The PDK used here is IHP SG13G2 with a modified .lib file: the timing, capacitance and power values were changed, while the .lef, .gds and wire RC files are unchanged. All results below are for the modified .lib, and differ from what the original PDK gives.

<file path="config.mk">
export PLATFORM = ihp-sg13g2
export DESIGN_NAME = interval_timer_flat
export DESIGN_NICKNAME = d
export VERILOG_FILES = /design/src/rtl/interval_timer_if.sv /design/src/rtl/interval_timer.sv /design/src/flat_wrapper.sv
export SDC_FILE = /design/constraint.sdc
export NUM_CORES = 1
export LEC_CHECK = 0
export ABC_AREA = 1
export ABC_CLOCK_PERIOD_IN_PS = 2250
export BUFFER_PORTS_ARGS = -buffer_cell sg13g2_buf_2
export CAP_MARGIN = 20
export CORE_MARGIN = 24
export CORE_UTILIZATION = 49
export DETAILED_ROUTE_END_ITERATION = 12
export LIB_FILES = /design/modified/sg13g2_stdcell_typ_1p20V_25C.lib
export PLACE_DENSITY = 0.82
export SLEW_MARGIN = 0
export SYNTH_ARGS = -nofsm -noshare
export SYNTH_HDL_FRONTEND = slang
export SYNTH_SLANG_ARGS = --single-unit
</file>
<file path="constraint.sdc">
create_clock -name clk -period 2.25 [get_ports clk]
set_input_delay 0.45 -clock clk [delete_from_list [all_inputs] [get_ports clk]]
set_output_delay 0.45 -clock clk [all_outputs]
set_load 0.005 [all_outputs]
</file>
<file path="src/rtl/interval_timer_if.sv">
// OCP slave register port bundle shared by the interval timer and its bus master.
// Signal names keep the direction as seen from the timer (i_ = into the timer).
`ifndef ADDR_WIDTH
`define ADDR_WIDTH 32
`endif
`ifndef DATA_WIDTH
`define DATA_WIDTH 32
`endif
`ifndef BEN_WIDTH
`define BEN_WIDTH 4
`endif

interface interval_timer_if;
    logic [`ADDR_WIDTH-1:0] i_MAddr;
    logic [2:0]             i_MCmd;
    logic [`DATA_WIDTH-1:0] i_MData;
    logic [`BEN_WIDTH-1:0]  i_MByteEn;
    logic                   o_SCmdAccept;
    logic [`DATA_WIDTH-1:0] o_SData;
    logic [1:0]             o_SResp;

    modport master (
        output i_MAddr,
        output i_MCmd,
        output i_MData,
        output i_MByteEn,
        input  o_SCmdAccept,
        input  o_SData,
        input  o_SResp
    );

    modport slave (
        input  i_MAddr,
        input  i_MCmd,
        input  i_MData,
        input  i_MByteEn,
        output o_SCmdAccept,
        output o_SData,
        output o_SResp
    );
endinterface

</file>
<file path="src/rtl/interval_timer.sv">
// Programmable down-counting interval timer with an OCP register port and a
// one-cycle interrupt pulse on every expiry.
module interval_timer (
    input  logic               clk,
    input  logic               nrst,
    interval_timer_if.slave    bus,
    output logic               o_intr
);

    localparam logic [2:0] CMD_WRITE = 3'd1;
    localparam logic [2:0] CMD_READ  = 3'd2;
    localparam logic [1:0] RESP_NULL = 2'd0;
    localparam logic [1:0] RESP_DVA  = 2'd1;
    localparam logic [1:0] RESP_ERR  = 2'd3;

    typedef enum logic [1:0] {
        REG_CTRL = 2'd0,
        REG_CNTR = 2'd1,
        REG_CURR = 2'd2,
        REG_NONE = 2'd3
    } regSel_t;

    logic                   r_enable;
    logic                   r_reload;
    logic                   r_imask;
    logic [`DATA_WIDTH-1:0] r_cntr;
    logic [`DATA_WIDTH-1:0] r_curr;
    logic [`DATA_WIDTH-1:0] r_sdata;
    logic [1:0]             r_sresp;
    logic                   r_intr;

    logic                   w_isWrite;
    logic                   w_isRead;
    regSel_t                w_sel;
    logic                   w_ctrlWrite;
    logic                   w_cntrWrite;
    logic                   w_expiry;
    logic [`DATA_WIDTH-1:0] w_newCntr;
    logic [`DATA_WIDTH-1:0] w_readData;
    logic                   w_unusedAddr;

    assign w_isWrite    = (bus.i_MCmd == CMD_WRITE);
    assign w_isRead     = (bus.i_MCmd == CMD_READ);
    assign w_sel        = regSel_t'(bus.i_MAddr[3:2]);
    assign w_unusedAddr = &{1'b0, bus.i_MAddr[`ADDR_WIDTH-1:4], bus.i_MAddr[1:0]};

    // CTRL only holds bits in byte 0, so a CTRL write without that lane changes nothing.
    assign w_ctrlWrite  = w_isWrite && (w_sel == REG_CTRL) && bus.i_MByteEn[0];
    assign w_cntrWrite  = w_isWrite && (w_sel == REG_CNTR);
    assign w_expiry     = r_enable && (r_curr <= `DATA_WIDTH'(1));

    assign bus.o_SCmdAccept = w_isWrite | w_isRead;
    assign bus.o_SData      = r_sdata;
    assign bus.o_SResp      = r_sresp;
    assign o_intr           = r_intr;

    always_comb begin
        w_newCntr = r_cntr;
        for (int b = 0; b < `BEN_WIDTH; b++) begin
            if (bus.i_MByteEn[b]) begin
                w_newCntr[8*b +: 8] = bus.i_MData[8*b +: 8];
            end
        end
    end

    always_comb begin
        w_readData = '0;
        case (w_sel)
            REG_CTRL: w_readData = {{(`DATA_WIDTH-3){1'b0}}, r_imask, r_reload, r_enable};
            REG_CNTR: w_readData = r_cntr;
            REG_CURR: w_readData = r_curr;
            default:  w_readData = '0;
        endcase
    end

    // A CTRL write overrides whatever the counter would have done on this edge.
    always_ff @(posedge clk or negedge nrst) begin
        if (!nrst) begin
            r_enable <= 1'b0;
            r_reload <= 1'b0;
            r_imask  <= 1'b0;
            r_curr   <= '0;
        end else if (w_ctrlWrite) begin
            r_enable <= bus.i_MData[0];
            r_reload <= bus.i_MData[1];
            r_imask  <= bus.i_MData[2];
            if (bus.i_MData[0]) begin
                r_curr <= r_cntr;
            end
        end else if (w_expiry) begin
            if (r_reload) begin
                r_curr <= r_cntr;
            end else begin
                r_curr   <= '0;
                r_enable <= 1'b0;
            end
        end else if (r_enable) begin
            r_curr <= r_curr - `DATA_WIDTH'(1);
        end
    end

    always_ff @(posedge clk or negedge nrst) begin
        if (!nrst) begin
            r_cntr <= '0;
        end else if (w_cntrWrite) begin
            r_cntr <= w_newCntr;
        end
    end

    always_ff @(posedge clk or negedge nrst) begin
        if (!nrst) begin
            r_sresp <= RESP_NULL;
            r_sdata <= '0;
        end else begin
            r_sdata <= w_isRead ? w_readData : '0;
            if (w_isWrite || w_isRead) begin
                r_sresp <= (w_sel == REG_NONE) ? RESP_ERR : RESP_DVA;
            end else begin
                r_sresp <= RESP_NULL;
            end
        end
    end

    always_ff @(posedge clk or negedge nrst) begin
        if (!nrst) begin
            r_intr <= 1'b0;
        end else begin
            r_intr <= w_expiry && r_imask;
        end
    end

endmodule

</file>
<file path="src/flat_wrapper.sv">
// flat-port wrapper written by rule: the top's interface ports become plain ports
module interval_timer_flat 
  (clk, nrst, o_intr, bus_i_MAddr, bus_i_MCmd, bus_i_MData, bus_i_MByteEn, bus_o_SCmdAccept, bus_o_SData, bus_o_SResp);
  interval_timer_if bus_i ();
  input  logic clk;
  input  logic nrst;
  output logic o_intr;
  input wire logic [$bits(bus_i.i_MAddr)-1:0] bus_i_MAddr;
  input wire logic [$bits(bus_i.i_MCmd)-1:0] bus_i_MCmd;
  input wire logic [$bits(bus_i.i_MData)-1:0] bus_i_MData;
  input wire logic [$bits(bus_i.i_MByteEn)-1:0] bus_i_MByteEn;
  output wire logic [$bits(bus_i.o_SCmdAccept)-1:0] bus_o_SCmdAccept;
  output wire logic [$bits(bus_i.o_SData)-1:0] bus_o_SData;
  output wire logic [$bits(bus_i.o_SResp)-1:0] bus_o_SResp;
  assign bus_i.i_MAddr = bus_i_MAddr;
  assign bus_i.i_MCmd = bus_i_MCmd;
  assign bus_i.i_MData = bus_i_MData;
  assign bus_i.i_MByteEn = bus_i_MByteEn;
  assign bus_o_SCmdAccept = bus_i.o_SCmdAccept;
  assign bus_o_SData = bus_i.o_SData;
  assign bus_o_SResp = bus_i.o_SResp;
  interval_timer u_core (.clk(clk), .nrst(nrst), .bus(bus_i), .o_intr(o_intr));
endmodule
</file>
<file path="ihp-sg13g2_excerpts/config.mk">
# Some lines of ihp-sg13g2/config.mk
# A value set with ?= is a default, which the design's own settings replace.
export DONT_USE_CELLS += \
sg13g2_lgcp_1 \
sg13g2_sighold \
sg13g2_slgcp_1 \
sg13g2_dfrbp_2
export IO_PLACER_V ?= Metal2
export IO_PLACER_H ?= Metal3
export CORE_MARGIN ?= 17.5
export PLACE_DENSITY ?= 0.65
export MIN_ROUTING_LAYER    ?= Metal2
export MAX_ROUTING_LAYER    ?= Metal5
</file>
<file path="ihp-sg13g2_excerpts/tech.lef">
# Some lines of ihp-sg13g2/lef/sg13g2_tech.lef
LAYER Metal2
  TYPE ROUTING ;
  DIRECTION VERTICAL ;
  PITCH 0.48 ;
  WIDTH 0.20 ;
END Metal2
LAYER Metal3
  TYPE ROUTING ;
  DIRECTION HORIZONTAL ;
  PITCH 0.42 ;
  WIDTH 0.20 ;
END Metal3
LAYER Metal4
  TYPE ROUTING ;
  DIRECTION VERTICAL ;
  PITCH 0.48 ;
  WIDTH 0.20 ;
END Metal4
LAYER Metal5
  TYPE ROUTING ;
  DIRECTION HORIZONTAL ;
  PITCH 0.42 ;
  WIDTH 0.20 ;
END Metal5
# Some lines of ihp-sg13g2/lef/sg13g2_stdcell.lef
SITE CoreSite
  CLASS CORE ;
  SIZE 0.48 BY 3.78 ;
END CoreSite
</file>
<file path="ihp-sg13g2_excerpts/setRC.tcl">
# Some lines of ihp-sg13g2/setRC.tcl
# kohm/um and pF/um, for estimates until the routed wires are extracted.
set_layer_rc -layer Metal2 -resistance 2.53519E-03 -capacitance 1.69121E-04
set_layer_rc -layer Metal3 -resistance 1.54329E-03 -capacitance 1.82832E-04
set_layer_rc -layer Metal4 -resistance 6.31424E-04 -capacitance 1.66454E-04
set_layer_rc -layer Metal5 -resistance 6.84051E-04 -capacitance 8.57431E-05
set_wire_rc -signal -resistance 2.07259E-03 -capacitance 1.73072E-04
set_wire_rc -clock -resistance 2.48603E-03 -capacitance 1.44812E-04
</file>
<file path="ihp-sg13g2_excerpts/modified/cells.lib">
/* modified .lib (not the original values) */
/* Excerpt of the modified library that the flow read. Cells: for some kinds of gate, the type with
   the most instances after synthesis of run 1. Some cells of the worst setup path after layout of
   run 1 are included. Delay tables are given for some arcs of that path, cut to the rows and
   columns near its slews and loads. Where several tables fit an arc's edges, the slowest sets its
   delay; tables that set no delay on this path are left out. The other tables are samples, cut to
   their first index points. Other cells, attributes and tables are omitted. */
/* /design/modified/sg13g2_stdcell_typ_1p20V_25C.lib (modified) */
library (sg13g2_stdcell_typ_1p20V_25C) {
  delay_model : table_lookup;
  capacitive_load_unit (1,pf);
  leakage_power_unit : "1pW";
  time_unit : "1ns";
  voltage_unit : "1V";
  nom_voltage : 1.2;
  power_lut_template (POWER_7x7ds1) {
    variable_1 : input_transition_time;
    variable_2 : total_output_net_capacitance;
  }
  lu_table_template (TIMING_DELAY_7x7ds1) {
    variable_1 : input_net_transition;
    variable_2 : total_output_net_capacitance;
  }
  power_lut_template (passive_POWER_7x1ds1) {
    variable_1 : input_transition_time;
  }
  cell (sg13g2_a21oi_1) {
    area : 9.072;
    pin (Y) {
      direction : "output";
      function : "!((A1*A2)+B1)";
      max_capacitance : 0.3;
      timing () {
        related_pin : "B1";
        timing_sense : negative_unate;
        timing_type : combinational;
        when : "(A1 * !A2)";
        cell_rise (TIMING_DELAY_7x7ds1) {
          index_1 ("0.174, 0.3294");
          index_2 ("0.001, 0.0234, 0.039");
          values ( \
            "0.131214, 0.367617, 0.504359", \
            "0.164557, 0.457034, 0.606567" \
          );
        }
      }
    }
    pin (A1) {
      direction : "input";
      capacitance : 0.00437018;
      rise_capacitance : 0.00432958;
      fall_capacitance : 0.00441078;
    }
    pin (A2) {
      direction : "input";
      capacitance : 0.00442176;
      rise_capacitance : 0.00448894;
      fall_capacitance : 0.00435458;
    }
    pin (B1) {
      direction : "input";
      capacitance : 0.00417352;
      rise_capacitance : 0.00427576;
      fall_capacitance : 0.0040713;
    }
  }
  cell (sg13g2_a22oi_1) {
    area : 10.8486;
    cell_leakage_power : 108.315;
    pin (Y) {
      direction : "output";
      function : "!((A1*A2)+(B1*B2))";
      max_capacitance : 0.3;
      internal_power () {
        related_pin : "B2";
        rise_power (POWER_7x7ds1) {
          index_1 ("0.0186, 0.0966, 0.174");
          index_2 ("0.001, 0.0234, 0.039");
          values ( \
            "0.00183103, 0.00200393, 0.00199558", \
            "0.00164366, 0.00184393, 0.00188668", \
            "0.00168074, 0.0018302, 0.00182416" \
          );
        }
      }
    }
    pin (A1) {
      direction : "input";
      capacitance : 0.00450023;
      rise_capacitance : 0.00446683;
      fall_capacitance : 0.00453364;
    }
    pin (A2) {
      direction : "input";
      capacitance : 0.00448875;
      rise_capacitance : 0.00456324;
      fall_capacitance : 0.00441428;
    }
    pin (B1) {
      direction : "input";
      capacitance : 0.00440491;
      rise_capacitance : 0.00460382;
      fall_capacitance : 0.00420601;
    }
    pin (B2) {
      direction : "input";
      capacitance : 0.00437232;
      rise_capacitance : 0.00446425;
      fall_capacitance : 0.0042804;
    }
  }
  cell (sg13g2_and3_1) {
    area : 12.7008;
    cell_leakage_power : 86.5306;
    pin (X) {
      direction : "output";
      function : "(A*B*C)";
      max_capacitance : 0.3;
      timing () {
        related_pin : "B";
        timing_sense : positive_unate;
        timing_type : combinational;
        cell_rise (TIMING_DELAY_7x7ds1) {
          index_1 ("0.0186, 0.0966, 0.174");
          index_2 ("0.001, 0.0234, 0.039");
          values ( \
            "0.10406, 0.183301, 0.229611", \
            "0.13627, 0.216267, 0.262617", \
            "0.160184, 0.241929, 0.288383" \
          );
        }
      }
    }
    pin (A) {
      direction : "input";
      capacitance : 0.00271322;
      rise_capacitance : 0.0027056;
      fall_capacitance : 0.00272083;
    }
    pin (B) {
      direction : "input";
      capacitance : 0.00269042;
      rise_capacitance : 0.00273549;
      fall_capacitance : 0.00264535;
    }
    pin (C) {
      direction : "input";
      capacitance : 0.00269905;
      rise_capacitance : 0.00275697;
      fall_capacitance : 0.00264113;
    }
  }
  cell (sg13g2_buf_1) {
    area : 7.2576;
    cell_leakage_power : 105.904;
    pin (X) {
      direction : "output";
      function : "A";
      max_capacitance : 0.3;
      timing () {
        related_pin : "A";
        timing_sense : positive_unate;
        timing_type : combinational;
        cell_fall (TIMING_DELAY_7x7ds1) {
          index_1 ("0.0966, 0.174");
          index_2 ("0.039, 0.0648");
          values ( \
            "0.210731, 0.279085", \
            "0.236241, 0.304777" \
          );
        }
      }
    }
    pin (A) {
      direction : "input";
      capacitance : 0.00330455;
      rise_capacitance : 0.00334739;
      fall_capacitance : 0.00326171;
    }
  }
  cell (sg13g2_dfrbpq_1) {
    area : 48.9888;
    cell_leakage_power : 403.308;
    pin (Q) {
      direction : "output";
      function : "IQ";
      max_capacitance : 0.3;
      timing () {
        related_pin : "CLK";
        timing_sense : non_unate;
        timing_type : rising_edge;
        cell_fall (TIMING_DELAY_7x7ds1) {
          index_1 ("0.0186, 0.0966");
          index_2 ("0.0234, 0.039");
          values ( \
            "0.33668, 0.392407", \
            "0.397433, 0.453381" \
          );
        }
      }
    }
    pin (CLK) {
      direction : "input";
      capacitance : 0.00304665;
      rise_capacitance : 0.00326629;
      fall_capacitance : 0.0027904;
      internal_power () {
        rise_power (passive_POWER_7x1ds1) {
          index_1 ("0.0186, 0.0966");
          values ( \
            "0.00662808, 0.0063963" \
          );
        }
      }
    }
    pin (D) {
      direction : "input";
      capacitance : 0.00156158;
      rise_capacitance : 0.00155048;
      fall_capacitance : 0.00157269;
    }
    pin (RESET_B) {
      direction : "input";
      capacitance : 0.00559533;
      rise_capacitance : 0.00560625;
      fall_capacitance : 0.00558622;
    }
    ff (IQ,IQN) {
      clear : "RESET_B'";
      clocked_on : "CLK";
      next_state : "D";
    }
  }
  cell (sg13g2_inv_1) {
    area : 5.4432;
    cell_leakage_power : 42.2121;
    pin (Y) {
      direction : "output";
      function : "!(A)";
      max_capacitance : 0.3;
      timing () {
        related_pin : "A";
        timing_sense : negative_unate;
        timing_type : combinational;
        cell_fall (TIMING_DELAY_7x7ds1) {
          index_1 ("0.0186, 0.0966");
          index_2 ("0.001, 0.0234");
          values ( \
            "0.0190884, 0.0692623", \
            "0.0380968, 0.113136" \
          );
        }
      }
    }
    pin (A) {
      direction : "input";
      capacitance : 0.00295347;
      rise_capacitance : 0.00300678;
      fall_capacitance : 0.00290018;
    }
  }
  cell (sg13g2_mux2_1) {
    area : 18.144;
    cell_leakage_power : 142.877;
    pin (X) {
      direction : "output";
      function : "(!S*A0)+(S*A1)";
      max_capacitance : 0.3;
      timing () {
        related_pin : "A0";
        timing_sense : positive_unate;
        timing_type : combinational;
        cell_rise (TIMING_DELAY_7x7ds1) {
          index_1 ("0.0186, 0.0966");
          index_2 ("0.001, 0.0234, 0.039");
          values ( \
            "0.100314, 0.189982, 0.246345", \
            "0.145406, 0.235497, 0.291982" \
          );
        }
      }
    }
    pin (A0) {
      direction : "input";
      capacitance : 0.00283616;
      rise_capacitance : 0.00287947;
      fall_capacitance : 0.00279284;
    }
    pin (A1) {
      direction : "input";
      capacitance : 0.0029423;
      rise_capacitance : 0.00298544;
      fall_capacitance : 0.00289917;
    }
    pin (S) {
      direction : "input";
      capacitance : 0.00515132;
      rise_capacitance : 0.00519852;
      fall_capacitance : 0.00510411;
    }
  }
  cell (sg13g2_nand2_1) {
    area : 7.2576;
    cell_leakage_power : 76.3709;
    pin (Y) {
      direction : "output";
      function : "!(A*B)";
      max_capacitance : 0.3;
      timing () {
        related_pin : "A";
        timing_sense : negative_unate;
        timing_type : combinational;
        cell_rise (TIMING_DELAY_7x7ds1) {
          index_1 ("0.0186, 0.0966, 0.174");
          index_2 ("0.001, 0.0234, 0.039");
          values ( \
            "0.0352129, 0.134633, 0.201649", \
            "0.0677437, 0.200745, 0.270151", \
            "0.0839779, 0.253127, 0.330823" \
          );
        }
      }
    }
    pin (A) {
      direction : "input";
      capacitance : 0.00314566;
      rise_capacitance : 0.00319113;
      fall_capacitance : 0.0031002;
    }
    pin (B) {
      direction : "input";
      capacitance : 0.00324615;
      rise_capacitance : 0.00337467;
      fall_capacitance : 0.00311762;
    }
  }
  cell (sg13g2_nor2_1) {
    area : 7.2576;
    cell_leakage_power : 68.8265;
    pin (Y) {
      direction : "output";
      function : "!(A+B)";
      max_capacitance : 0.3;
      internal_power () {
        related_pin : "B";
        rise_power (POWER_7x7ds1) {
          index_1 ("0.0186, 0.0966");
          index_2 ("0.001, 0.0234, 0.039");
          values ( \
            "0.00210409, 0.00249764, 0.0025", \
            "0.00202551, 0.00225905, 0.0022925" \
          );
        }
      }
    }
    pin (A) {
      direction : "input";
      capacitance : 0.0040441;
      rise_capacitance : 0.0040062;
      fall_capacitance : 0.00408201;
    }
    pin (B) {
      direction : "input";
      capacitance : 0.00388235;
      rise_capacitance : 0.00398038;
      fall_capacitance : 0.0037843;
    }
  }
  cell (sg13g2_nor3_2) {
    area : 16.3296;
    pin (Y) {
      direction : "output";
      function : "!(A+B+C)";
      max_capacitance : 0.6;
      timing () {
        related_pin : "C";
        timing_sense : negative_unate;
        timing_type : combinational;
        cell_rise (TIMING_DELAY_7x7ds1) {
          index_1 ("0.0186, 0.0966");
          index_2 ("0.001, 0.0468");
          values ( \
            "0.0458349, 0.250991", \
            "0.0688321, 0.280011" \
          );
        }
      }
    }
    pin (A) {
      direction : "input";
      capacitance : 0.00766039;
      rise_capacitance : 0.0075729;
      fall_capacitance : 0.00774788;
    }
    pin (B) {
      direction : "input";
      capacitance : 0.00764989;
      rise_capacitance : 0.0076477;
      fall_capacitance : 0.00765208;
    }
    pin (C) {
      direction : "input";
      capacitance : 0.00741056;
      rise_capacitance : 0.00763839;
      fall_capacitance : 0.00718272;
    }
  }
  cell (sg13g2_o21ai_1) {
    area : 9.072;
    cell_leakage_power : 113.976;
    pin (Y) {
      direction : "output";
      function : "!((A1+A2)*B1)";
      max_capacitance : 0.3;
      timing () {
        related_pin : "A1";
        timing_sense : negative_unate;
        timing_type : combinational;
        cell_rise (TIMING_DELAY_7x7ds1) {
          index_1 ("0.0186, 0.0966");
          index_2 ("0.001, 0.0234");
          values ( \
            "0.118309, 0.39582", \
            "0.168766, 0.453177" \
          );
        }
      }
    }
    pin (A1) {
      direction : "input";
      capacitance : 0.00377614;
      rise_capacitance : 0.00387988;
      fall_capacitance : 0.00367239;
    }
    pin (A2) {
      direction : "input";
      capacitance : 0.00374147;
      rise_capacitance : 0.00395084;
      fall_capacitance : 0.0035321;
    }
    pin (B1) {
      direction : "input";
      capacitance : 0.00359479;
      rise_capacitance : 0.00369557;
      fall_capacitance : 0.003494;
    }
  }
  cell (sg13g2_xnor2_1) {
    area : 14.5152;
    cell_leakage_power : 144.128;
    pin (Y) {
      direction : "output";
      function : "!(A^B)";
      max_capacitance : 0.3;
      timing () {
        related_pin : "A";
        timing_sense : non_unate;
        timing_type : combinational;
        cell_rise (TIMING_DELAY_7x7ds1) {
          index_1 ("0.0186, 0.0966");
          index_2 ("0.001, 0.0234, 0.039");
          values ( \
            "0.0707149, 0.24234, 0.359251", \
            "0.106519, 0.284158, 0.401543" \
          );
        }
      }
    }
    pin (A) {
      direction : "input";
      capacitance : 0.00652128;
      rise_capacitance : 0.00655978;
      fall_capacitance : 0.00648278;
    }
    pin (B) {
      direction : "input";
      capacitance : 0.00590244;
      rise_capacitance : 0.00592715;
      fall_capacitance : 0.00587773;
    }
  }
}
</file>
(results with the modified .lib)
Word-level counts from Yosys, hierarchy flattened
Index checks and enable logic that the tools add are counted.
W data, S select, Z words.
Operators by class
  multiplexer cells: 12
  div/mod/pow operators: 0
  $lt $le $gt $ge: 1
  $mul: 0
  shifts and indexed selects: 0
  equal/unequal tests: 7
  add/subtract/negate cells: 1
  reductions and logical operators: 15
  bitwise logic cells: 1
Operator list (count)
  $mux W32: 6
  $pmux W32 S3: 1
  $le A32 B1 Y1 const B: 1
  $sub A32 B1 Y32 const B: 1
  $reduce_and A2 Y1: 6
  $logic_and A1 B1 Y1: 5
  $eq A2 B2 Y1 const B: 2
  $mux W2: 2
  $ne A2 B2 Y1 const B: 2
  $eq A3 B1 Y1 const B: 1
  $eq A3 B2 Y1 const B: 1
  $mux W1: 3
  $reduce_bool A3 Y1: 1
  $eq A2 B1 Y1 const B: 1
  $logic_not A2 Y1: 1
  $reduce_bool A2 Y1: 1
  $logic_or A1 B1 Y1: 1
  $or A1 B1 Y1: 1
Word-level totals
  register bits: 102
  bits in writable memories: 0
  bits in latches: 0
  ROM bits: 0
  memories: 0
  input port bits: 73
  output and inout bits: 36

Longest topological paths before layout
Gate-level depths: netlist of run 1.
  word-level depth: 5
  gate-level depth with buffers: 16
  gate-level depth less buffers: 16

Least setup slack after synthesis of run 1
No wires, ideal clock.
  kind: input to register
  start: in bus_i_MCmd[1]
  end: reg u_core.r_curr[12]
  path slack: 0.423 ns
  setup time: 0.194 ns
  cell stages on the path: 12
  data required time: 2.056 ns
  data arrival time: 1.633 ns
  path through: inv_1 nand3b_1 inv_2 nand3_1 inv_2 nor2_1 nor2_1 buf_4 buf_4 nor2_1 nor2b_1 nor2_1
Between the ends
  word-level cells in the longest chain between the ends: 5
  elaborated cells on any way between the ends: 7
  classes of those cells: eq/ne (2); mux (1); reduce/logical (4)
RTL lines
  start: declaration: line flat_wrapper.sv:9  | input wire logic [$bits(bus_i.i_MCmd)-1:0] bus_i_MCmd;
  $eq A3 B1 Y1 *: line interval_timer.sv:42  | assign w_isWrite = (bus.i_MCmd == CMD_WRITE);
  $logic_and A1 B1 Y1 * (2 in series): line interval_timer.sv:48  | assign w_ctrlWrite = w_isWrite && (w_sel == REG_CTRL) && bus.i_MByteEn[0];
  $ne A2 B2 Y1 (no line) or $reduce_bool A3 Y1 (tied branches)
  $reduce_and A2 Y1 (no line)
  end signal: assignment: line interval_timer.sv:88  | r_curr <= r_cntr;
  end signal: assignment: line interval_timer.sv:92  | r_curr <= r_cntr;
  end signal: assignment: line interval_timer.sv:98  | r_curr <= r_curr - `DATA_WIDTH'(1);
  end: declaration: line interval_timer.sv:27  | logic [`DATA_WIDTH-1:0] r_curr;
Mark *: on every way between the ends. The rest lies on a longest branch, timed or not.
A chain may end at the register's enable or synchronous reset.

Worst setup path in the final report of run 1
  start: reg u_core.r_curr[6]
  end: reg u_core.r_curr[16]
Between the ends
  word-level cells in the longest chain between the ends: 4
  elaborated cells on any way between the ends: 8
  classes of those cells: add/sub (1); order compare (1); mux (3); reduce/logical (3)
RTL lines (line)
  $sub A32 B1 Y32 or $le A32 B1 Y1 (tied branches): interval_timer.sv:98, interval_timer.sv:50
  $mux W32 or $logic_and A1 B1 Y1 (tied branches): interval_timer.sv:97, interval_timer.sv:50
  $mux W32 or $reduce_bool A3 Y1 (tied branches)
  $mux W32 or $reduce_and A2 Y1 (tied branches)
Several ways; a longest one is shown, not always the timed one. The select of a mux whose other input is x is not followed.

Cells and area after synthesis of run 1, for the excerpt's cell types
Instances and area
  nor2_1: count 203, area 1473.3 um2
  dfrbpq_1: count 102, area 4996.9 um2
  inv_1: count 57, area 310.3 um2
  a22oi_1: count 32, area 347.2 um2
  nand2_1: count 28, area 203.2 um2
  o21ai_1: count 18, area 163.3 um2
  buf_1: count 18, area 130.6 um2
  mux2_1: count 11, area 199.6 um2
  a21oi_1: count 11, area 99.8 um2
  xnor2_1: count 10, area 145.2 um2
  and3_1: count 6, area 76.2 um2
  nor3_2: count 2, area 32.7 um2
  other types (16): count 128, area 1271.9 um2
  total: count 626, area 9450.0 um2

Cell delays on the worst setup path of the routed design of run 1
Extracted parasitics: loads include the wires, and delays are computed at the effective capacitance, not at the whole load.
Launch
  kind: register to register
  launch clock arrival: 0.4325 ns
Arcs
  dfrbpq_1: arc CLK->Q, edges rise->fall, input wire delay 0.0000 ns, input transition 0.0405 ns, fanout 5, load capacitance 0.0344 pF, arc delay 0.3925 ns, output arrival 0.8250 ns
  nor2_1: arc B->Y, edges fall->rise, input wire delay 0.0005 ns, input transition 0.1780 ns, fanout 2, load capacitance 0.0138 pF, arc delay 0.1644 ns, output arrival 0.9898 ns
  and3_1: arc B->X, edges rise->rise, input wire delay 0.0002 ns, input transition 0.1481 ns, fanout 2, load capacitance 0.0120 pF, arc delay 0.1918 ns, output arrival 1.1818 ns
  inv_1: arc A->Y, edges rise->fall, input wire delay 0.0001 ns, input transition 0.0695 ns, fanout 2, load capacitance 0.0148 pF, arc delay 0.0722 ns, output arrival 1.2542 ns
  nor3_2: arc C->Y, edges fall->rise, input wire delay 0.0001 ns, input transition 0.0583 ns, fanout 4, load capacitance 0.0224 pF, arc delay 0.1549 ns, output arrival 1.4092 ns
  nor2_1: arc B->Y, edges rise->fall, input wire delay 0.0001 ns, input transition 0.1702 ns, fanout 1, load capacitance 0.0104 pF, arc delay 0.0943 ns, output arrival 1.5036 ns
  nor2_2: arc B->Y, edges fall->rise, input wire delay 0.0002 ns, input transition 0.0662 ns, fanout 3, load capacitance 0.0189 pF, arc delay 0.1036 ns, output arrival 1.6075 ns
  nor2b_2: arc A->Y, edges rise->fall, input wire delay 0.0001 ns, input transition 0.0983 ns, fanout 7, load capacitance 0.0574 pF, arc delay 0.1348 ns, output arrival 1.7424 ns
  buf_1: arc A->X, edges fall->fall, input wire delay 0.0004 ns, input transition 0.1056 ns, fanout 8, load capacitance 0.0518 pF, arc delay 0.2470 ns, output arrival 1.9897 ns
  a21oi_1: arc B1->Y, edges fall->rise, input wire delay 0.0012 ns, input transition 0.1962 ns, fanout 1, load capacitance 0.0044 pF, arc delay 0.1728 ns, output arrival 2.1637 ns
  nor2_1: arc A->Y, edges rise->fall, input wire delay 0.0000 ns, input transition 0.1365 ns, fanout 1, load capacitance 0.0054 pF, arc delay 0.0746 ns, output arrival 2.2384 ns
  nor2_1: arc B->Y, edges fall->rise, input wire delay 0.0000 ns, input transition 0.0477 ns, fanout 1, load capacitance 0.0046 pF, arc delay 0.0655 ns, output arrival 2.3039 ns
  inv_1: arc A->Y, edges rise->fall, input wire delay 0.0000 ns, input transition 0.0591 ns, fanout 1, load capacitance 0.0034 pF, arc delay 0.0358 ns, output arrival 2.3398 ns
End of the path
  data arrival time: 2.3398 ns
  data required time: 2.5081 ns
  path slack: 0.1683 ns

(results with the modified .lib)
==> qor.yml, run 1 <==
status:
  status: "finished with violations"
  violations: "max-fanout violations"
synthesis:
  synth_seq_cells: 102
  syn_avg_cell_area_um2: 15.1
  synth_area_um2: 9450
  synth.net_count: 699
  ys_seq_area_share_pct: 52.9
  ys_types: 28
  synthFlopType: "dfrbpq_1"
  syn-instance-count: 626
  yosysWarnings: 1
worst_hold_path:
  hold_class: "primary input to register"
  whs_path_depth: 3
global_routing:
  grt_antenna_before_repair: 0
  grt-ovfl-total: 0
  grt_pass1_vias: 4635
  grt_max_degree: 17
  grt_usage_pct: 7.62
  grt_pass1_wl_um: 30200
cts:
  htree_levels: 4
  cts_tree: "built"
  cts_buffers: 17
  root_buffer: "buf_8"
  clock_sinks: 102
  cts_buffer_depth: 2
  holdBufCountCts: 0
  worstSkewPairLatency_ns: 0.43
  clk_pin_slew_ns: 0.04
floorplan:
  die-area_um2: 34900
  coreArea_um2: 18900
  die_w_um: 187
  rows: 36
  taps: 0
  ioPinCount: 109
  initial_core_util_pct: 50.1
  die_h_um: 187
flow_run:
  drv_cap: 0
timing:
  drv_slew: 0
  holdWs_ns: 0.256
  finalWorstSetupSlack_ns: 0.168
  rsz0062_at_grt: "no"
  finalCriticalPeriod_ns: 2.08
  worstMarginPinSlew_ns: 0.320
  max_slew_margin_pct: 87.2
  fin_setup_tns_ns: 0
  setup_viol: 0
  fmaxAchievable_ghz: 0.480
  final.setup_skew_ns: 0.00824
  hold_violations: 0
  period_share_pct: 92.5
  drv_fanout: 1
worst_setup_path:
  critPathMaxFanout: 8
  worstPathArrival_ns: 2.34
  start_kind: "register"
  worstSetupPathType: "register to register"
  rr_worst_depth: 12
  cp.required_ns: 2.51
  end_kind: "register"
power:
  power_mw: 4.26
  powerDensity_nw_per_um2: 374
  leakage_nw: 372
  peakVddDrop_uv: 8380
detailed_routing:
  avgViaCountPerCell: 5.85
  drc_errors: 0
  first_pass_iters: 4
  wl_per_cell_um: 24.4
  drt_iter0_markers: 206
  ant_nets: 0
  routed_wl_um: 19000
  vias: 4551
cells_and_area:
  fill_cells: 1007
  diodes: 0
  area_growth_pct: 20.6
  final_layout_size_suffix_gt1_share_pct: 18.1
  nets: 843
  fin_util_pct: 60.4
placement:
  gp_congestion: 0.485
  dp_hpwl_um: 14600
  portBuffers: 78
  post-place-ws_ns: 0.0645
[final cells by class]
class | count | area (µm²) | share of cell area [%]
Inverter | 65 | 381 | 3.34
Timing Repair Buffer | 155 | 1390 | 12.2
Multi-Input combinational cell | 429 | 3810 | 33.4
Sequential cell | 102 | 5000 | 43.9
Clock buffer | 27 | 822 | 7.21
[placed cells by master (no fill, tap or decap), types with 2 or more instances in the layout]
cell        n
nand3_1     2
inv_2       8
xor2_1      5
mux2_1     11
buf_8       7
buf_16     16
inv_1      56
o21ai_1    18
xnor2_1    10
nand2_1    27
dfrbpq_2    2
nor2_1    203
and2_1      2
buf_1      72
nor3_2      2
nor2_2      4
nand2_2     3
nor2b_2    11
buf_2      86
dfrbpq_1  100
nor3_1     42
a21oi_1    11
nor2b_1    37
and3_1      6
a22oi_1    32
[kinds of logic (layout without fill, tap and decap cells)]
| family | after synthesis | in the layout | share of synthesized area [%] |
|---|---|---|---|
| AOI/OAI and AO/OA | 61 | 61 | 6.46 |
| xor gates and xnor gates | 15 | 15 | 2.30 |
| buffers and inverters | 95 | 247 | 6.87 |
| DFF | 102 | 102 | 52.9 |
| muxes | 11 | 11 | 2.11 |
| and+or+nand+nor | 342 | 342 | 29.4 |
[layer usage]
metal / wire (µm) / GRT usage (%)
Metal2: 10700 / 21.1
Metal3: 7320 / 10.5
Metal4: 937 / 0.130
Metal5: 22 / 0
[report_power, final]
part / internal [mW] / switching [mW]
clock: 0.707 / 0.638
combinational: 0.365 / 0.549
sequential: 1.75 / 0.247
[synth_stat cells (2+ instances only)]
master,n,area share (%)
nor2_1,203,16
dfrbpq_1,102,53
inv_1,57,3.3
nor3_1,42,4.0
nor2b_1,37,3.6
a22oi_1,32,3.7
nand2_1,28,2.2
buf_1,18,1.4
o21ai_1,18,1.7
a21oi_1,11,1.1
mux2_1,11,2.1
nor2b_2,11,1.5
xnor2_1,10,1.5
buf_2,8,0.77
inv_2,7,0.54
and3_1,6,0.81
xor2_1,5,0.77
nor2_2,4,0.46
buf_4,3,0.46
and2_1,2,0.19
nand2_2,2,0.23
nand3_1,2,0.19
nor3_2,2,0.35
[worst paths after layout]
path / startpoint / endpoint / slack (ns)
max in group asynchronous: nrst / u_core.r_curr[5] / 1.12
worst min register to register: u_core.r_curr[30] / u_core.r_curr[30] / 0.50
worst min-delay path: bus_i_MAddr[3] / u_core.bus.o_SResp[1] / 0.26
worst max register to register: u_core.r_curr[6] / u_core.r_curr[16] / 0.17
min in group asynchronous: nrst / u_core.r_curr[24] / 0.38
worst max-delay path: u_core.r_curr[6] / u_core.r_curr[16] / 0.17
[state kept, by name, summed over array words and instances (netlist names)]
name,cells
u_core.bus.o_SData,32
u_core.r_cntr,32
u_core.r_curr,32
u_core.bus.o_SResp,2
u_core.o_intr,1
u_core.r_enable,1
u_core.r_imask,1
u_core.r_reload,1
[what timing repair did]
item | 4_1_cts | 5_1_grt
gates resized for setup | 0 | 7
endpoints found under the setup margin | 0 | 29
setup buffers | 0 | 3
[worst max-delay path: stages (launching register included)]
cell	delay [ns]
dfrbpq_1	0.39
nor2_1	0.16
and3_1	0.19
inv_1	0.07
nor3_2	0.15
nor2_1	0.09
nor2_2	0.10
nor2b_2	0.13
buf_1	0.25
a21oi_1	0.17
nor2_1	0.07
nor2_1	0.07
inv_1	0.04
[per-stage QoR]
step	instance area [µm²]	std cells
after detailed placement	10500	748
final	11400	778
after global placement	10500	748
after CTS	11400	775
after floorplan	9450	626
after global routing	11400	778
Note: power is estimated with default switching activity, not from simulation.
==> run 2, diff against run 1 <==
--- a/config.mk
+++ b/config.mk
@@ -6,7 +6,7 @@
 export NUM_CORES = 1
 export LEC_CHECK = 0
 export ABC_AREA = 1
-export ABC_CLOCK_PERIOD_IN_PS = 2250
+export ABC_CLOCK_PERIOD_IN_PS = 2500
 export BUFFER_PORTS_ARGS = -buffer_cell sg13g2_buf_2
 export CAP_MARGIN = 20
 export CORE_MARGIN = 24
==> constraint.sdc (replaced) <==
create_clock -name clk -period 2.5 [get_ports clk]
set_input_delay 0.5 -clock clk [delete_from_list [all_inputs] [get_ports clk]]
set_output_delay 0.5 -clock clk [all_outputs]
set_load 0.005 [all_outputs]
(results with the modified .lib)
==> qor.yml, run 2 (same netlist as run 1, synthesis figures left out) <==
global_routing:
  grt-ovfl-total: 0  # unchanged
  grt_usage_pct: 7.47  # -0.15 points
  grt_max_degree: 17  # unchanged
  grt_pass1_wl_um: 29700  # -1.6%
  grt_pass1_vias: 4459  # -3.8%
  grt_antenna_before_repair: 0  # unchanged
cts:
  root_buffer: "buf_8"
  clock_sinks: 102  # unchanged
  clk_pin_slew_ns: 0.04  # about the same
  cts_tree: "built"
  cts_buffer_depth: 2  # unchanged
  htree_levels: 4  # unchanged
  cts_buffers: 17  # unchanged
  worstSkewPairLatency_ns: 0.45  # +0.02 ns
worst_hold_path:
  whs_path_depth: 3  # unchanged
  holdPathEnd: "u_core.bus.o_SResp[1]"
  hp-start: "bus_i_MAddr[3]"
  hold_class: "primary input to register"
cells_and_area:
  area_growth_pct: 18.4
  multi_input_area_um2: 3800  # about the same
  final_common_cell: "nor2_1"
  nets: 829  # -1.7%
  final_cell_mix: "203 x nor2_1, 102 x dfrbpq_1, 84 x buf_2"
  fill_cells: 1021  # +1.4%
  regArea_um2: 5000  # about the same
  final_layout_size_suffix_gt1_share_pct: 16.9  # -1.2 points
  diodes: 0  # unchanged
status:
  status: "finished with violations"
  violations: "max-fanout violations"
detailed_routing:
  first_pass_iters: 4  # unchanged
  vias: 4466  # -1.9%
  drt_iter0_markers: 196  # -4.9%
  ant_nets: 0  # unchanged
  routed_wl_um: 18700  # -1.6%
  avgViaCountPerCell: 5.85  # about the same
  wl_per_cell_um: 24.4  # +0.17%
  drc_errors: 0  # unchanged
placement:
  portBuffers: 78  # unchanged
  dp_hpwl_um: 14500  # -0.56%
  gp_congestion: 0.480  # -0.91%
floorplan:
  rows: 36  # unchanged
  die-area_um2: 34900  # unchanged
  coreArea_um2: 18900  # unchanged
  die_h_um: 187  # unchanged
  taps: 0  # unchanged
  initial_core_util_pct: 50.1  # unchanged
  ioPinCount: 109  # unchanged
  die_w_um: 187  # unchanged
power:
  powerDensity_nw_per_um2: 340  # -9.0%
  leakage_nw: 375  # +0.84%
  pwr-share-clk_pct: 32.0  # +0.4 points
  power_frac_seq_pct: 48.0  # +1.0 points
  p_sw_share_pct: 33.6  # -0.083 points
  p_int_mw: 2.53  # -11%
  combPwrFrac_pct: 19.9  # -1.6 points
  power_switching_mw: 1.28  # -11%
  peakVddDrop_uv: 14500  # +73%
worst_setup_path:
  worstPathArrival_ns: 2.49  # +0.15 ns
  r2r-start: "u_core.r_curr[16]"
  cp.required_ns: 2.77  # +0.26 ns
  rr_worst_depth: 14  # +2
  reg2reg_to: "u_core.r_curr[27]"
  worstSetupPathType: "register to register"
  critPathMaxFanout: 8  # unchanged
  rrSetupSlack_ns: 0.28  # +0.11 ns
  start_kind: "register"
  end_kind: "register"
timing:
  finalCriticalPeriod_ns: 2.22  # +0.139 ns
  setup_viol: 0  # unchanged
  period_share_pct: 88.8  # -3.7 points
  rsz0062_at_grt: "no"
  drv_fanout: 1  # unchanged
  fmaxAchievable_ghz: 0.450  # -6.2%
  holdWs_ns: 0.301  # +0.0450 ns
  worstMarginPinSlew_ns: 0.317  # -0.00353 ns
  max_slew_margin_pct: 87.4  # +0.14 points
  hold_violations: 0  # unchanged
  drv_slew: 0  # unchanged
  final.setup_skew_ns: 0.0357  # +0.0275 ns
  fin_setup_tns_ns: 0  # unchanged
flow_run:
  drv_cap: 0  # unchanged
## run 2: critical path, cell delays in order, from the launching register on
cell and delay, ns:
dfrbpq_1 0.36, nor2_2 0.11, nand2_1 0.17, nor2_1 0.14, inv_2 0.08, nor2_1 0.10
nand2_1 0.17, nor2_2 0.14, nor2b_2 0.13, inv_8 0.05, buf_1 0.21, buf_1 0.18
nor2_1 0.06, nor3_1 0.11, nor2_1 0.05
## run 2: cell type report
cell class | count | share of cell area [%]
clock buffer | 27 | 7.35
multi-input combinational | 429 | 34.0
inverter | 65 | 3.39
sequential | 102 | 44.7
timing repair buffer | 141 | 10.6
## run 2: what timing repair did
| action | CTS | global route |
|---|---|---|
| setup endpoints to repair | 0 | 2 |
| gates resized for setup | 0 | 1 |
| hold buffers | 0 | 0 |
| setup buffers | 0 | 0 |
## run 2: metal layers
layer	routed length, µm	vias to the layer above	global-route usage (%)	share of wire, %
Metal1	-	2339	-	-
Metal2	10700	2023	20.7	57
Metal3	7370	104	10.3	39
Metal4	614	0	0.130	3.3
Metal5	0	-	0	0
## run 2: worst max-delay path by stage
stage | startpoint | depth (start not counted) | endpoint | slack [ns]
2_1_floorplan | bus_i_MCmd[1] | 12 | u_core.r_curr[12] | 0.62
3_3_place_gp | bus_i_MAddr[2] | 13 | u_core.r_curr[16] | 0.20
3_5_place_dp | bus_i_MAddr[2] | 13 | u_core.r_curr[15] | 0.15
4_1_cts | u_core.r_curr[16] | 14 | u_core.r_curr[27] | 0.23
5_1_grt | u_core.r_curr[16] | 14 | u_core.r_curr[4] | 0.02
6_report | u_core.r_curr[16] | 14 | u_core.r_curr[27] | 0.28
## run 2: power by group through the flow
stage          logic [mW]  clock network [mW]  registers (mW)
6_report            0.759                1.22            1.83
5_1_grt             0.855                1.31            1.86
4_1_cts             0.756                1.24            1.82
3_5_place_dp        0.747                   0            1.84
3_3_place_gp        0.718                   0            1.82
2_1_floorplan       0.580                   0            1.77
## run 2: stage by stage
stage	power [mW]	std cells	setup slack, ns	util, %	area, µm²
detailed placement	2.58	737	0.146	54.9	10400
global route	4.02	764	0.0235	59.3	11200
global placement	2.54	737	0.199	54.9	10400
floorplan	2.35	626	0.623	-	9450
CTS	3.82	764	0.234	59.2	11200
finish	3.80	764	0.280	59.3	11200
==> run 3, diff against run 2 <==
--- a/config.mk
+++ b/config.mk
@@ -8,7 +8,8 @@
 export ABC_AREA = 1
 export ABC_CLOCK_PERIOD_IN_PS = 2500
 export BUFFER_PORTS_ARGS = -buffer_cell sg13g2_buf_2
-export CAP_MARGIN = 20
+export CAP_MARGIN = 25
+export CORE_ASPECT_RATIO = 0.6
 export CORE_MARGIN = 24
 export CORE_UTILIZATION = 49
 export DETAILED_ROUTE_END_ITERATION = 12
(results with the modified .lib)
==> qor.yml, run 3 (same netlist as run 1, synthesis figures left out) <==
worst_setup_path:
  worstPathArrival_ns: 2.56  # +0.07 ns
  cp.required_ns: 2.75  # -0.02 ns
  reg2reg_to: "u_core.r_curr[31]"
  rr_worst_depth: 14  # unchanged
  end_kind: "register"
  rrSetupSlack_ns: 0.19  # -0.09 ns
  critPathMaxFanout: 8  # unchanged
  worstSetupPathType: "register to register"
  start_kind: "register"
  r2r-start: "u_core.r_curr[0]"
power:
  power_mw: 3.81  # +0.32%
  leakage_nw: 355  # -5.3%
  peakVddDrop_uv: 19200  # +32%
  powerDensity_nw_per_um2: 342  # +0.60%
floorplan:
  die-area_um2: 35400  # +1.3%
  initial_core_util_pct: 51.7  # +1.7 points
  taps: 0  # unchanged
  die_w_um: 227  # +22%
  coreArea_um2: 18300  # -3.2%
  rows: 27  # -25%
  die_h_um: 156  # -17%
  ioPinCount: 109  # unchanged
timing:
  hold_violations: 0  # unchanged
  setup_viol: 0  # unchanged
  finalCriticalPeriod_ns: 2.31  # +0.0904 ns
  fin_setup_tns_ns: 0  # unchanged
  worstMarginPinSlew_ns: 0.336  # +0.0194 ns
  holdWs_ns: 0.297  # -0.00344 ns
  rsz0062_at_grt: "no"
  period_share_pct: 92.4  # +3.6 points
  drv_slew: 0  # unchanged
  drv_fanout: 1  # unchanged
  fmaxAchievable_ghz: 0.433  # -3.9%
  max_slew_margin_pct: 86.6  # -0.77 points
  final.setup_skew_ns: 0.0127  # -0.0231 ns
cts:
  cts_tree: "built"
  worstSkewPairLatency_ns: 0.44  # about the same
  cts_buffers: 17  # unchanged
  htree_levels: 4  # unchanged
  clk_pin_slew_ns: 0.04  # about the same
  holdBufCountCts: 0  # unchanged
  root_buffer: "buf_8"
  cts_buffer_depth: 2  # unchanged
  clock_sinks: 102  # unchanged
status:
  status: "finished with violations"
  violations: "max-fanout violations"
detailed_routing:
  first_pass_iters: 4  # unchanged
  avgViaCountPerCell: 5.71  # -2.2%
  wl_per_cell_um: 24.6  # +0.52%
  drt_iter0_markers: 214  # +9.2%
  routed_wl_um: 18700  # +0.13%
  vias: 4349  # -2.6%
  drc_errors: 0  # unchanged
  ant_nets: 0  # unchanged
placement:
  gp_congestion: 0.517  # +7.6%
  dp_hpwl_um: 14600  # +0.77%
  portBuffers: 78  # unchanged
  dp.cells: 734  # -0.41%
global_routing:
  grt.metal4_usage_pct: 0.402  # +0.27 points
  grtUsagemetal3_pct: 12.2  # +1.9 points
  grt_usage_pct: 7.21  # -0.26 points
  metal2_usage_pct: 16.8  # -3.9 points
  grt_antenna_before_repair: 0  # unchanged
  grt_pass1_vias: 4548  # +2.0%
  grt_max_degree: 17  # unchanged
  gr-max-usage-layer: "Metal2"
  grt_pass1_wl_um: 29400  # -1.2%
  grt-ovfl-total: 0  # unchanged
cells_and_area:
  final_layout_size_suffix_gt1_share_pct: 16.7  # -0.20 points
  area_growth_pct: 18.0
  fill_cells: 958  # -6.2%
  final_cell_mix: "203 x nor2_1, 101 x dfrbpq_1, 82 x buf_2"
  final_common_cell: "nor2_1"
  fin_util_pct: 61.0  # +1.8 points
  nets: 826  # -0.36%
  diodes: 0  # unchanged
  final_cell_count_no_fill: 761  # -0.39%
worst_hold_path:
  whs_path_depth: 3  # unchanged
  hold_class: "primary input to register"
  hp-start: "bus_i_MAddr[2]"
  holdPathEnd: "u_core.bus.o_SResp[1]"
flow_run:
  drv_cap: 0  # unchanged
-- run 3: changes by cell type in the layout (fill, tap and decap cells not counted), sizes merged --
| cell | previous run | this run |
|---|---|---|
| buf | 168 | 165 |
-- run 3: worst max-delay path by stage --
| stage | from | endpoint | cells after the start |
|---|---|---|---|
| 3_3_place_gp | bus_i_MAddr[2] | u_core.r_curr[1] | 11 |
| 2_1_floorplan | bus_i_MCmd[1] | u_core.r_curr[12] | 12 |
| 6_report | u_core.r_curr[0] | u_core.r_curr[31] | 14 |
| 3_5_place_dp | bus_i_MCmd[1] | u_core.r_curr[6] | 13 |
| 4_1_cts | u_core.r_curr[0] | u_core.r_curr[31] | 14 |
| 5_1_grt | u_core.r_curr[0] | u_core.r_curr[31] | 14 |
-- run 3: stage by stage --
stage / setup WS [ns] / instance area (µm²)
3_3_place_gp: 0.186 / 10300
6_report: 0.189 / 11200
4_1_cts: 0.186 / 11200
2_1_floorplan: 0.623 / 9450
5_1_grt: 0.00623 / 11200
3_5_place_dp: 0.102 / 10300
-- run 3: where the power goes --
group / internal (mW) / total (mW) / switching [mW]
clock network: 0.637 / 1.21 / 0.575
logic: 0.309 / 0.765 / 0.456
registers: 1.58 / 1.84 / 0.260
-- run 3: what timing repair did --
item	in CTS	in global routing
gates resized for setup	0	1
setup buffers	0	0
endpoints found under the setup margin	0	1
-- run 3: area by class of cell --
| class | count | area, µm² | share of cell area [%] |
|---|---|---|---|
| Sequential cell | 102 | 5000 | 44.8 |
| Multi-Input combinational cell | 429 | 3800 | 34.1 |
| Timing Repair Buffer | 138 | 1150 | 10.3 |
| Clock buffer | 27 | 822 | 7.37 |
| Inverter | 65 | 379 | 3.40 |
-- run 3: routing by layer --
layer | part of all wire [%] | routed length [µm]
Metal5 | 0.34 | 64
Metal4 | 4.4 | 819
Metal3 | 46 | 8550
Metal2 | 50 | 9260
-- run 3: worst max-delay path, cell delays in order (launching register included) --
cell and delay [ns]:
dfrbpq_1 0.42, nor2_2 0.14, inv_2 0.09, nor3_2 0.17, inv_2 0.09, nor3_2 0.16
nor2_1 0.10, nor2_2 0.11, nor2b_2 0.14, inv_8 0.05, buf_1 0.12, buf_1 0.23
nor2_1 0.10, nor3_1 0.13, nor2_1 0.07
